## config.mk

```make
export PLATFORM = asap7
export DESIGN_NAME = ls_align_unit
export DESIGN_NICKNAME = d
export VERILOG_FILES = /design/src/rtl/ls_pkg.sv /design/src/rtl/ls_lane_mux.sv /design/src/rtl/ls_align_unit.sv
export SDC_FILE = /design/constraint.sdc
export NUM_CORES = 1
export LEC_CHECK = 0
export ABC_AREA = 1
export BUFFER_PORTS_ARGS = -buffer_cell BUFx4_ASAP7_75t_R
export CAP_MARGIN = 5
export CORE_ASPECT_RATIO = 1.2
export CORE_MARGIN = 1.2
export CORE_UTILIZATION = 55
export CORNER = BC
export CTS_BUF_LIST = BUFx16f_ASAP7_75t_R
export DETAILED_ROUTE_END_ITERATION = 8
export MAX_ROUTING_LAYER = M5
export PLACE_DENSITY = 0.89
export SLEW_MARGIN = 20
export SYNTH_ARGS = -nofsm -noshare
export SYNTH_HDL_FRONTEND = slang
export SYNTH_SLANG_ARGS = --single-unit
```

## constraint.sdc

```tcl
# times in ps, capacitances in fF
create_clock -name clock -period 235 [get_ports clock]
set_input_delay 35.25 -clock clock [delete_from_list [all_inputs] [get_ports clock]]
set_output_delay 35.25 -clock clock [all_outputs]
set_load 2 [all_outputs]
```

## src/rtl/ls_pkg.sv

```systemverilog
// Shared definitions for the load/store alignment unit: size codes,
// sequencer states and the lane-index width helper.
package ls_pkg;

    localparam logic [1:0] LS_BYTE  = 2'b00;
    localparam logic [1:0] LS_HALF  = 2'b01;
    localparam logic [1:0] LS_WORD  = 2'b10;
    localparam logic [1:0] LS_DWORD = 2'b11;

    typedef enum logic [2:0] {
        ST_IDLE,
        ST_READ,
        ST_WAIT,
        ST_WRITE,
        ST_RESP
    } ls_state_e;

    // Number of address bits selecting a byte lane inside one memory word.
    function automatic int lane_w(input int data_w);
        return $clog2(data_w / 8);
    endfunction

endpackage

```

## src/rtl/ls_lane_mux.sv

```systemverilog
// Combinational lane logic: extracts and extends a loaded sub-word, and
// merges store data into a previously read word. Both paths share the same
// lane shift and size mask.
module ls_lane_mux
    import ls_pkg::*;
#(
    parameter int DATA_W = 32
) (
    input  logic [DATA_W-1:0]         word,
    input  logic [DATA_W-1:0]         wdata,
    input  logic [lane_w(DATA_W)-1:0] off,
    input  logic [1:0]                size,
    input  logic                      sgn,
    output logic [DATA_W-1:0]         ext,
    output logic [DATA_W-1:0]         merged
);

    localparam int SW = $clog2(DATA_W);

    logic [SW:0]       nbits;
    logic [SW-1:0]     sh;
    logic [SW-1:0]     sign_idx;
    logic [DATA_W-1:0] mask;
    logic [DATA_W-1:0] shifted;
    logic              sign_bit;

    // Shared lane decode: access width in bits, bit offset of the lane, and a low-justified mask.
    always_comb begin
        nbits = (SW+1)'(DATA_W);
        case (size)
            LS_BYTE: nbits = (SW+1)'(8);
            LS_HALF: nbits = (SW+1)'(16);
            LS_WORD: nbits = (SW+1)'(32);
            default: nbits = (SW+1)'(DATA_W);
        endcase
        sh       = {off, 3'b000};
        sign_idx = SW'(nbits - 1'b1);
        mask     = (nbits == (SW+1)'(DATA_W)) ? '1 : ~({DATA_W{1'b1}} << nbits);
    end

    // Load path: right-justify the lane, then sign- or zero-extend.
    always_comb begin
        shifted  = word >> sh;
        sign_bit = shifted[sign_idx];
        ext      = (sgn && sign_bit) ? (shifted | ~mask) : (shifted & mask);
    end

    // Store path: replace only the addressed lane(s) of the read word.
    always_comb begin
        merged = (word & ~(mask << sh)) | ((wdata & mask) << sh);
    end

endmodule

```

## src/rtl/ls_align_unit.sv

```systemverilog
// Load/store alignment sequencer between the control unit and data memory.
// Issues aligned word accesses, performs read-modify-write for sub-word
// stores and reports misaligned/illegal requests without touching memory.
//
// state    | meaning
// ---------+----------------------------------------------------------
// ST_IDLE  | req_ready high, waiting for a request
// ST_READ  | mem_rd strobe for a load or sub-word store
// ST_WAIT  | MEM_LAT cycles of read latency; data used on the last one
// ST_WRITE | mem_wr strobe with full or merged word
// ST_RESP  | rsp_valid pulse, then back to idle
module ls_align_unit
    import ls_pkg::*;
#(
    parameter int DATA_W  = 32,
    parameter int ADDR_W  = 32,
    parameter int MEM_LAT = 1
) (
    input  logic              clock,
    input  logic              reset,
    input  logic              req_valid,
    output logic              req_ready,
    input  logic              req_write,
    input  logic [1:0]        req_size,
    input  logic              req_signed,
    input  logic [ADDR_W-1:0] req_addr,
    input  logic [DATA_W-1:0] req_wdata,
    output logic [ADDR_W-1:0] mem_addr,
    output logic              mem_rd,
    output logic              mem_wr,
    output logic [DATA_W-1:0] mem_wdata,
    input  logic [DATA_W-1:0] mem_rdata,
    output logic              rsp_valid,
    output logic [DATA_W-1:0] rsp_rdata,
    output logic              rsp_error
);

    localparam int LW = lane_w(DATA_W);
    localparam int CW = (MEM_LAT > 1) ? $clog2(MEM_LAT) : 1;

    ls_state_e         state, state_nx;
    logic [CW-1:0]     cnt, cnt_nx;
    logic              lat_write, lat_signed;
    logic [1:0]        lat_size;
    logic [LW-1:0]     lat_off;
    logic [DATA_W-1:0] lat_wdata;
    logic              latch_en;

    logic              mem_rd_nx, mem_wr_nx, rsp_valid_nx, rsp_error_nx;
    logic [ADDR_W-1:0] mem_addr_nx;
    logic [DATA_W-1:0] mem_wdata_nx, rsp_rdata_nx;

    logic              accept, req_err, req_full;
    logic [DATA_W-1:0] ext, merged;

    ls_lane_mux #(.DATA_W(DATA_W)) u_lane (
        .word   (mem_rdata),
        .wdata  (lat_wdata),
        .off    (lat_off),
        .size   (lat_size),
        .sgn    (lat_signed),
        .ext    (ext),
        .merged (merged)
    );

    // Classify the incoming request: legality/alignment and whether a store covers the whole word.
    always_comb begin
        accept   = req_valid && req_ready;
        req_full = (DATA_W == 32) ? (req_size == LS_WORD) : (req_size == LS_DWORD);
        case (req_size)
            LS_HALF:  req_err = req_addr[0];
            LS_WORD:  req_err = |req_addr[1:0];
            LS_DWORD: req_err = (DATA_W == 32) || (|req_addr[2:0]);
            default:  req_err = 1'b0;
        endcase
    end

    // Next state and next registered outputs.
    always_comb begin
        state_nx     = state;
        cnt_nx       = cnt;
        latch_en     = 1'b0;
        mem_rd_nx    = 1'b0;
        mem_wr_nx    = 1'b0;
        mem_addr_nx  = mem_addr;
        mem_wdata_nx = mem_wdata;
        rsp_valid_nx = 1'b0;
        rsp_rdata_nx = '0;
        rsp_error_nx = 1'b0;
        case (state)
            ST_IDLE: begin
                if (accept) begin
                    latch_en = 1'b1;
                    if (req_err) begin
                        state_nx     = ST_RESP;
                        rsp_valid_nx = 1'b1;
                        rsp_error_nx = 1'b1;
                    end else begin
                        mem_addr_nx = {req_addr[ADDR_W-1:LW], {LW{1'b0}}};
                        if (req_write && req_full) begin
                            state_nx     = ST_WRITE;
                            mem_wr_nx    = 1'b1;
                            mem_wdata_nx = req_wdata;
                        end else begin
                            state_nx  = ST_READ;
                            mem_rd_nx = 1'b1;
                        end
                    end
                end
            end
            ST_READ: begin
                state_nx = ST_WAIT;
                cnt_nx   = CW'(MEM_LAT - 1);
            end
            ST_WAIT: begin
                if (cnt == '0) begin
                    if (lat_write) begin
                        state_nx     = ST_WRITE;
                        mem_wr_nx    = 1'b1;
                        mem_wdata_nx = merged;
                    end else begin
                        state_nx     = ST_RESP;
                        rsp_valid_nx = 1'b1;
                        rsp_rdata_nx = ext;
                    end
                end else begin
                    cnt_nx = cnt - 1'b1;
                end
            end
            ST_WRITE: begin
                state_nx     = ST_RESP;
                rsp_valid_nx = 1'b1;
            end
            ST_RESP: begin
                state_nx = ST_IDLE;
            end
            default: begin
                state_nx = ST_IDLE;
            end
        endcase
    end

    // State, request latch and registered outputs; reset aborts everything.
    always_ff @(posedge clock or negedge reset) begin
        if (!reset) begin
            state      <= ST_IDLE;
            cnt        <= '0;
            lat_write  <= 1'b0;
            lat_signed <= 1'b0;
            lat_size   <= LS_BYTE;
            lat_off    <= '0;
            lat_wdata  <= '0;
            req_ready  <= 1'b0;
            mem_addr   <= '0;
            mem_rd     <= 1'b0;
            mem_wr     <= 1'b0;
            mem_wdata  <= '0;
            rsp_valid  <= 1'b0;
            rsp_rdata  <= '0;
            rsp_error  <= 1'b0;
        end else begin
            state     <= state_nx;
            cnt       <= cnt_nx;
            if (latch_en) begin
                lat_write  <= req_write;
                lat_signed <= req_signed;
                lat_size   <= req_size;
                lat_off    <= req_addr[LW-1:0];
                lat_wdata  <= req_wdata;
            end
            req_ready <= (state_nx == ST_IDLE);
            mem_addr  <= mem_addr_nx;
            mem_rd    <= mem_rd_nx;
            mem_wr    <= mem_wr_nx;
            mem_wdata <= mem_wdata_nx;
            rsp_valid <= rsp_valid_nx;
            rsp_rdata <= rsp_rdata_nx;
            rsp_error <= rsp_error_nx;
        end
    end

endmodule

```

Word level (Yosys, flattened, before mapping)
Cells that the tools add are included.

$lt $le $gt $ge: 1. Muxes and demuxes: 41. Shift-type cells: 4. Equality and inequality tests: 13. Bitwise operators: 9. Reduce and logical (&&, ||, !) cells: 11. $add $sub $neg: 2.

Operators by type and width (count): $mux 32 (10); $and 32x32->32 (3); $not 32->32 (3); $or 32x32->32 (2); $pmux 32 s2 (1); $shl 32x5->32 (2); $shl 32x6->32 const A (1); $shr 32x5->32 (1); $mux 1 (18); $mux 3 (4); $pmux 3 s4 (1); $pmux 6 s2 (1); $ne 2x2->1 const B (5); $eq 3x2->1 const B (2); $eq 6x6->1 const B (1); $logic_not 3->1 (2); $lt 5x6->1 const B (1); $pmux 1 s3 (2); $reduce_and 6->1 (1); $bmux 1 s5 (1); $sub 5x1->5 const B (1); $eq 2x1->1 const B (2); $eq 2x2->1 const B (2); $pmux 1 s2 (2); other kinds (9) (12).

Register bits after elaboration: 141. Output and inout port bits: 101.

Logic depth before layout (Yosys ltp)
Gate-level depths: netlist of the first run.

Word-level depth: 12. Gate-level depth with buffers: 9.

By module
A second synthesis of the first run with hierarchy kept.

Cell total of the unflattened synthesis: 989. Area total of the unflattened synthesis: 126.671 µm².

Modules (own cells, without submodules): ls_align_unit (seq. area each 52.692 µm², area each 101.156 µm², cells each 717, instances 1); ls_lane_mux (seq. area each 0.000 µm², area each 25.515 µm², cells each 272, instances 1).

Least setup slack after synthesis of the first run
OpenSTA, ideal clock, no wires.

Kind: reg2reg. From: reg, netlist name rsp_valid. To: reg mem_wdata[27]. Stages on the path, launching flop included: 8. Arrival: 191.1 ps. Library setup time: 15.2 ps. Slack: 28.7 ps. Buffers on the path: 2. Path through: DFFASRHQNx1 -> NAND2x2 -> NOR2x1 -> BUFx2 -> BUFx3 -> NAND3x1 -> NOR3x1 -> OAI21x1.

RTL lines: end signal, assigned (line ls_align_unit.sv:175) `mem_wdata <= mem_wdata_nx;`; end, declared (line ls_align_unit.sv:31) `output logic [DATA_W-1:0] mem_wdata,`.

Worst setup path in the final report of the first run
From: reg lat_off[0]. To: reg rsp_rdata[30].

Word-level cells in the longest chain between the ends: 8. Elaborated cells on any way between the ends: 10. Those cells by class: shift (1); mux (6); bitwise (2); reduce/logical (1).

Ends and longest elaborated chain: start, declared (line ls_align_unit.sv:45) `logic [LW-1:0] lat_off;`; start signal, assigned (line ls_align_unit.sv:168) `lat_off <= req_addr[LW-1:0];`; $shr 32x5->32 (*) (line ls_lane_mux.sv:43) `shifted = word >> sh;`; $bmux 1 s5 (line ls_lane_mux.sv:44) `sign_bit = shifted[sign_idx];`; $mux 1 (implied by the code) (line ls_lane_mux.sv:44); $logic_and 1x1->1 (line ls_lane_mux.sv:45) `ext = (sgn && sign_bit) ? (shifted | ~mask) : (shifted & mask);`; $mux 32 (*) (line ls_lane_mux.sv:45); $mux 32 (*) (line ls_align_unit.sv:117) `if (lat_write) begin`; $mux 32 (*) (line ls_align_unit.sv:116) `if (cnt == '0) begin`; $mux 32 (*) (line ls_align_unit.sv:90) `case (state)`; via rsp_rdata_nx[30] (line ls_align_unit.sv:51) `logic [DATA_W-1:0] mem_wdata_nx, rsp_rdata_nx;`; end signal, assigned (line ls_align_unit.sv:177) `rsp_rdata <= rsp_rdata_nx;`; end, declared (line ls_align_unit.sv:34) `output logic [DATA_W-1:0] rsp_rdata,`.

Mark *: on every way through the listed nets, which the timed path passes. The rest lies on a longest branch. The select of a mux whose other input is x is not followed. A chain may end at the register's enable or synchronous reset.

==> impl_metrics.json, run 1 <==
{
  "status": "completed",
  "syn2layout_area_growth_pct": 29.28,
  "drc": 0,
  "cts_root_buf": "BUFx16f",
  "cts_max_path_buffers": 2,
  "final-setup-viol-count": 0,
  "num-fill-cells": 1113,
  "drive_gt1_share_pct": 25.74,
  "track_usage_pct": 16.22,
  "gp_congestion": 0.6724,
  "end_kind": "register",
  "start_util_pct": 56.16,
  "p_per_area_nw_per_um2": 37130,
  "ir_drop_uv": 15880,
  "fmax_mhz": 4400,
  "die_y_um": 19.13,
  "whs_ps": 0.1684,
  "wl_mm": 3.173,
  "clkTransAtPathRegs_ps": 11,
  "cpPeakStageDelay_ps": 49,
  "h-tree-depth": 4,
  "numCtsBuffers": 17,
  "dr.pass1.iters": 4,
  "worstPathArrival_ps": 264,
  "fin_skew_ps": 10.33,
  "layoutNonFillerInstCount": 1431,
  "synth_warnings": 1,
  "worst_slew_pin_slew_ps": 108.8,
  "rows": 61,
  "p_leak_nw": 83.27,
  "cp-startpoint": "lat_off[0]$_DFFE_PN0P_",
  "hold_class": "input pin to register",
  "r2r_setup_slack_ps": 8,
  "switchingPower_mw": 2.778,
  "numPortBuffers": 201,
  "maxCapViolations": 0,
  "preCtsSetupSlack_ps": 20.24,
  "vias": 9889,
  "final_area_sq_um": 166.0,
  "yosysSeqAreaShare_pct": 41.05,
  "path_class": "register to register",
  "min_path_cells": 2,
  "crit_path_end": "rsp_rdata[30]$_DFF_PN0_",
  "synth_area_sq_um": 128.4,
  "pwr-share-clk_pct": 19.5,
  "cts.sinks": 139,
  "grt_pass1_vias": 9199,
  "avgSynthCellArea_sq_um": 0.1330,
  "dieArea_sq_um": 312.7,
  "grt_pass1_wl_mm": 4.933,
  "rr_startpoint": "lat_off[0]$_DFFE_PN0P_",
  "ys_seq_elements": 139,
  "slew_headroom_pct": 65.99,
  "gr-total-overflow": 0,
  "via_per_inst": 6.911,
  "post_drt_wl_per_cell_um": 2.217,
  "min_period_over_period_pct": 96.72,
  "clk_latency_ps": 54,
  "grt_max_degree": 77,
  "required_ps": 272,
  "antenna_cells": 0,
  "place_area_sq_um": 157.4,
  "yosys.cell_types.count": 28,
  "setup_tns_ps": 0,
  "critPathSlowestCell": "DFFASRHQNx1",
  "die_w_um": 16.35,
  "fin_nets": 1399,
  "dr.first_iter.drc_count": 260,
  "combPwrFrac_pct": 55.7,
  "crit_chain": "BUFx6f -> NAND2x2 -> OAI21x1 -> INVx1 -> AOI21x1 -> NAND2x2 -> AOI21x1",
  "utilization_pct": 72.60,
  "rsz0062_at_grt": "no",
  "worstPathMaxFanout": 30,
  "r2r_cells": 7,
  "dp_cells": 1398,
  "internal_power_mw": 3.384,
  "totalPowerFinal_mw": 6.162,
  "worstSetupStartpointType": "register",
  "dpl.hpwl_mm": 2.406,
  "reg2reg_to": "rsp_rdata[30]$_DFF_PN0_",
  "core_sq_um": 228.6,
  "hold_violations": 0,
  "netSwitchingFraction_pct": 45.09,
  "io_pins": 204,
  "final.min_clock_period_ps": 227.3,
  "final_antenna_net_count": 0,
  "maxSlewViolCount": 0,
  "cts_resized": 0,
  "synth_cells": 965,
  "cts_tree": "done",
  "setup_ws_ps": 7.705,
  "seqPwrFrac_pct": 24.7
}
## how the worst min path moves through the flow
| stage | from | to | slack, ps |
|---|---|---|---|
| floorplan | reset | lat_off[0]$_DFFE_PN0P_ | 18 |
| global placement | mem_wdata[29]$_DFFE_PN0P_ | mem_wdata[29]$_DFFE_PN0P_ | 45 |
| detailed placement | mem_wdata[25]$_DFFE_PN0P_ | mem_wdata[25]$_DFFE_PN0P_ | 45 |
| CTS | reset | mem_addr[22]$_DFFE_PN0P_ | 0.7 |
| global route | req_wdata[1] | lat_wdata[1]$_DFFE_PN0P_ | 3 |
| finish | req_wdata[12] | lat_wdata[12]$_DFFE_PN0P_ | 0.2 |
## critical path, delay by kind of cell (launching register included)
family | cells | cell delay (ps)
AOI/OAI and AO/OA | 3 | 37
buffers and inverters | 2 | 37
DFF | 1 | 49
and+or+nand+nor | 2 | 78
## flip-flops by register name, summed over array words and instances (netlist names)
signal,count
lat_wdata,32
mem_wdata,32
rsp_rdata,32
mem_addr,30
lat_off,2
lat_size,2
state,2
lat_signed,1
lat_write,1
mem_rd,1
mem_wr,1
req_ready,1
rsp_error,1
rsp_valid,1
## layout by cell type (no fill, tap or decap), drive strengths merged
| master | instances |
|---|---|
| CKINVDC | 7 |
| AOI21 | 67 |
| AND2 | 1 |
| AND3 | 46 |
| DFFASRHQN | 139 |
| OAI21 | 108 |
| NOR2 | 101 |
| NAND3 | 32 |
| BUF | 257 |
| OA21 | 17 |
| NAND2 | 92 |
| INV | 147 |
| AOI22 | 1 |
| AOI211 | 1 |
| AO21 | 91 |
| OAI22 | 1 |
| OR2 | 33 |
| TIEHI | 139 |
| AO22 | 7 |
| NOR3 | 19 |
| TIELO | 2 |
| OR3 | 1 |
## layout make-up
cell class,count,area [sq um],area share (%)
Tap cell,122,3.558,2.144
Multi-Input combinational cell,618,64.24,38.71
Tie cell,141,6.167,3.716
Sequential cell,139,52.69,31.75
Timing Repair Buffer,240,24.67,14.87
Clock inverter,15,3.018,1.819
Inverter,139,6.153,3.708
Clock buffer,17,5.453,3.286
## power groups by stage
| stage | Combinational (mW) | Clock (mW) | Sequential, mW |
|---|---|---|---|
| 3_5_place_dp | 3.39 | 0 | 1.53 |
| 2_1_floorplan | 2.67 | 0 | 1.49 |
| 3_3_place_gp | 3.36 | 0 | 1.53 |
| 6_report | 3.43 | 1.20 | 1.52 |
| 5_1_grt | 3.56 | 1.23 | 1.54 |
| 4_1_cts | 3.42 | 1.20 | 1.52 |
## cells in the mapped netlist
cell | number | area share, %
OR3x1 | 1 | 0.068
TIEHIx1 | 1 | 0.034
AOI211x1 | 1 | 0.14
DFFASRHQNx1 | 139 | 41
BUFx3 | 8 | 0.55
BUFx6f | 1 | 0.11
TIELOx1 | 1 | 0.034
NOR2x2 | 2 | 0.23
OR2x2 | 33 | 2.2
AOI22x1 | 1 | 0.11
AOI21x1 | 67 | 6.1
INVx2 | 5 | 0.23
NAND3x1 | 32 | 4.0
OAI21x1 | 108 | 9.8
AO21x1 | 91 | 6.2
NAND2x1 | 87 | 5.9
BUFx2 | 54 | 3.1
NOR3x1 | 18 | 2.2
NOR2x1 | 99 | 6.7
OAI22x1 | 1 | 0.11
OA21x2 | 17 | 1.4
AND3x1 | 46 | 3.1
BUFx4f | 4 | 0.36
INVx1 | 134 | 4.6
AO22x1 | 7 | 0.72
AND2x2 | 1 | 0.068
NOR3x2 | 1 | 0.23
NAND2x2 | 5 | 0.57
## kinds of logic (layout without fill, tap and decap cells)
family                 after synthesis  after routing  synth area share [%]
buffers and inverters              206            411                 8.882
DFF                                139            139                 41.05
and+or+nand+nor                    325            325                 25.47
other                                2            141               0.06815
AOI/OAI and AO/OA                  293            293                 24.53
## routing by layer
metal | wire length [um] | share of wire (%) | GRT usage (%) | up-vias
M7 | 0 | 0 | - | -
M3 | 1606 | 51 | 25.73 | 769
M2 | 998 | 31 | 26.97 | 5307
M6 | 0 | 0 | - | 0
M1 | - | - | - | 3619
M5 | 229 | 7.2 | 5.398 | 0
M4 | 338 | 11 | 2.897 | 194
## what timing repair did
action,in CTS,in global routing
endpoints found under the setup margin,0,0
hold endpoints to repair,0,10
hold buffers,0,1
setup buffers,0,0
(Power assumes the default switching activity.)
==> run 2, diff against run 1 <==
- SETUP_SLACK_MARGIN: default -> 50.0
==> run 2 against run 1 <==
Compared with the run above:
- die area did not move
- core utilization grew 6.3 points
- global-route usage decreased by 0.14 points
- maximum frequency up 7.9%
- via count grew 8.8%
- clock power about the same
- clock skew decreased by 5.1 ps
- critical path depth unchanged
- count of clock-buffer cells in the layout stayed put
- cell count rose by 5.1%
- wire length increased by 15%
- largest power group unchanged
- highest routed layer unchanged
==> impl_metrics.json, run 2 (synthesis gave the netlist of run 1 again) <==
{
  "status": "completed",
  "grt_pass1_vias": 9025,
  "dp_cells": 1395,
  "cts_root_buf": "BUFx16f",
  "hold_class": "input pin to asynchronous set/reset pin",
  "fin_skew_ps": 5.272,
  "fmax_mhz": 4746,
  "cts.sinks": 139,
  "ir_drop_uv": 14160,
  "required_ps": 266,
  "dr.first_iter.drc_count": 232,
  "gr-total-overflow": 0,
  "wl_mm": 3.660,
  "path_class": "register to register",
  "m4_length_um": 441,
  "end_kind": "register",
  "worstPathArrival_ps": 242,
  "layout_common_cells": "BUFx4 (204), DFFASRHQNx1 (139), TIEHIx1 (139)",
  "syn2layout_area_growth_pct": 40.56,
  "worstPathMaxFanout": 36,
  "die_y_um": 19.13,
  "clk_latency_ps": 48,
  "track_usage_pct": 16.09,
  "layoutNonFillerInstCount": 1504,
  "via_per_inst": 7.156,
  "dr.pass1.iters": 4,
  "core_sq_um": 228.6,
  "final_antenna_net_count": 0,
  "final.min_clock_period_ps": 210.7,
  "grt_max_degree": 67,
  "cp-startpoint": "state[0]$_DFF_PN0_",
  "dpl.hpwl_mm": 2.373,
  "io_pins": 204,
  "final-setup-viol-count": 0,
  "h-tree-depth": 4,
  "maxSlewViolCount": 0,
  "start_util_pct": 56.16,
  "fin_nets": 1472,
  "r2r_setup_slack_ps": 24,
  "post_drt_wl_per_cell_um": 2.434,
  "drive_gt1_share_pct": 33.50,
  "clkTransAtPathRegs_ps": 13,
  "cts_max_path_buffers": 2,
  "rows": 61,
  "m3_wirelength_mm": 1.935,
  "setup_tns_ps": 0,
  "cts_tree": "done",
  "wl_m2_mm": 1.078,
  "die_w_um": 16.35,
  "slew_headroom_pct": 66.69,
  "worst_slew_pin_slew_ps": 106.6,
  "antenna_cells": 0,
  "grt_pass1_wl_mm": 4.888,
  "dieArea_sq_um": 312.7,
  "rsz0062_at_grt": "yes",
  "drc": 0,
  "min_period_over_period_pct": 89.66,
  "hold_violations": 0,
  "numCtsBuffers": 17,
  "p_per_area_nw_per_um2": 38710,
  "rr_startpoint": "state[0]$_DFF_PN0_",
  "layout_commonest_cell": "BUFx4",
  "gp_congestion": 0.6548,
  "maxCapViolations": 0,
  "p_leak_nw": 100.7,
  "top_regs": "lat_wdata x32, mem_wdata x32, rsp_rdata x32",
  "worstSetupStartpointType": "register",
  "numPortBuffers": 201,
  "vias": 10760,
  "whs_ps": 0.2729
}
-- run 2: changes by cell type in the layout (fill, tap and decap cells not counted), sizes merged --
cell     delta
NAND2       +2
INV         +4
CKINVDC     -4
BUF        +70
NOR2        +1
-- run 2: path summary, 6_finish.rpt --
path	end	cells past startpoint
max	lat_wdata[6]$_DFFE_PN0P_	7
min	mem_addr[26]$_DFFE_PN0P_	1
max reg2reg	lat_wdata[6]$_DFFE_PN0P_	7
min reg2reg	mem_wdata[12]$_DFFE_PN0P_	3
max in group asynchronous	mem_wdata[4]$_DFFE_PN0P_	2
min in group clock	lat_signed$_DFFE_PN0P_	2
-- run 2: cell type report --
type	count	area, sq um
tie	141	6.167
inverter	139	6.313
tap	122	3.558
fill	884	48.14
timing repair buffer	310	35.34
multi-input combinational	621	68.88
sequential	139	52.69
clock buffer	17	5.453
clock inverter	15	2.027
-- run 2: what timing repair did --
| action | in CTS | in global routing |
|---|---|---|
| gates resized for setup | 46 | 113 |
| setup buffers | 23 | 38 |
| cloned | 3 | 12 |
| setup endpoints to repair | 115 | 127 |
| pin swaps | 14 | 30 |
| hold buffers | 1 | 0 |
| hold endpoints to repair | 1 | 0 |
-- run 2: critical path, cell delays in order, from the launching register on --
cell and delay (ps):
DFFASRHQNx1 50, NAND2x2 23, BUFx6f 17, NOR3x2 11, BUFx3 18, BUFx12f 15
NOR2x2 13, AO21x1 14
-- run 2: metal layers --
metal / vias to the layer above / part of all wire, % / track usage [%]
M3: 1010 / 53 / 25.51
M2: 5805 / 29 / 27.35
M1: 3755 / - / -
M5: 0 / 5.6 / 4.946
M4: 192 / 12 / 2.620
M6: 0 / 0 / -
M7: - / 0 / -
-- run 2: metrics by stage --
stage / worst slack (ps) / total power, mW / utilization, % / cell area (sq um)
2_1_floorplan: 43.48 / 4.182 / - / 134.9
3_3_place_gp: 30.04 / 4.865 / 68.70 / 157.0
3_5_place_dp: 25.40 / 4.896 / 68.70 / 157.0
4_1_cts: 45.17 / 6.280 / 73.77 / 168.6
5_1_grt: 24.85 / 7.147 / 78.94 / 180.4
6_report: 24.29 / 6.985 / 78.94 / 180.4
-- run 2: report_power, final --
| part | internal [mW] | switching, mW | total, mW |
|---|---|---|---|
| combinational | 1.89 | 2.36 | 4.25 |
| sequential | 1.30 | 0.266 | 1.56 |
| clock | 0.703 | 0.473 | 1.18 |
| total | 3.89 | 3.10 | 6.99 |
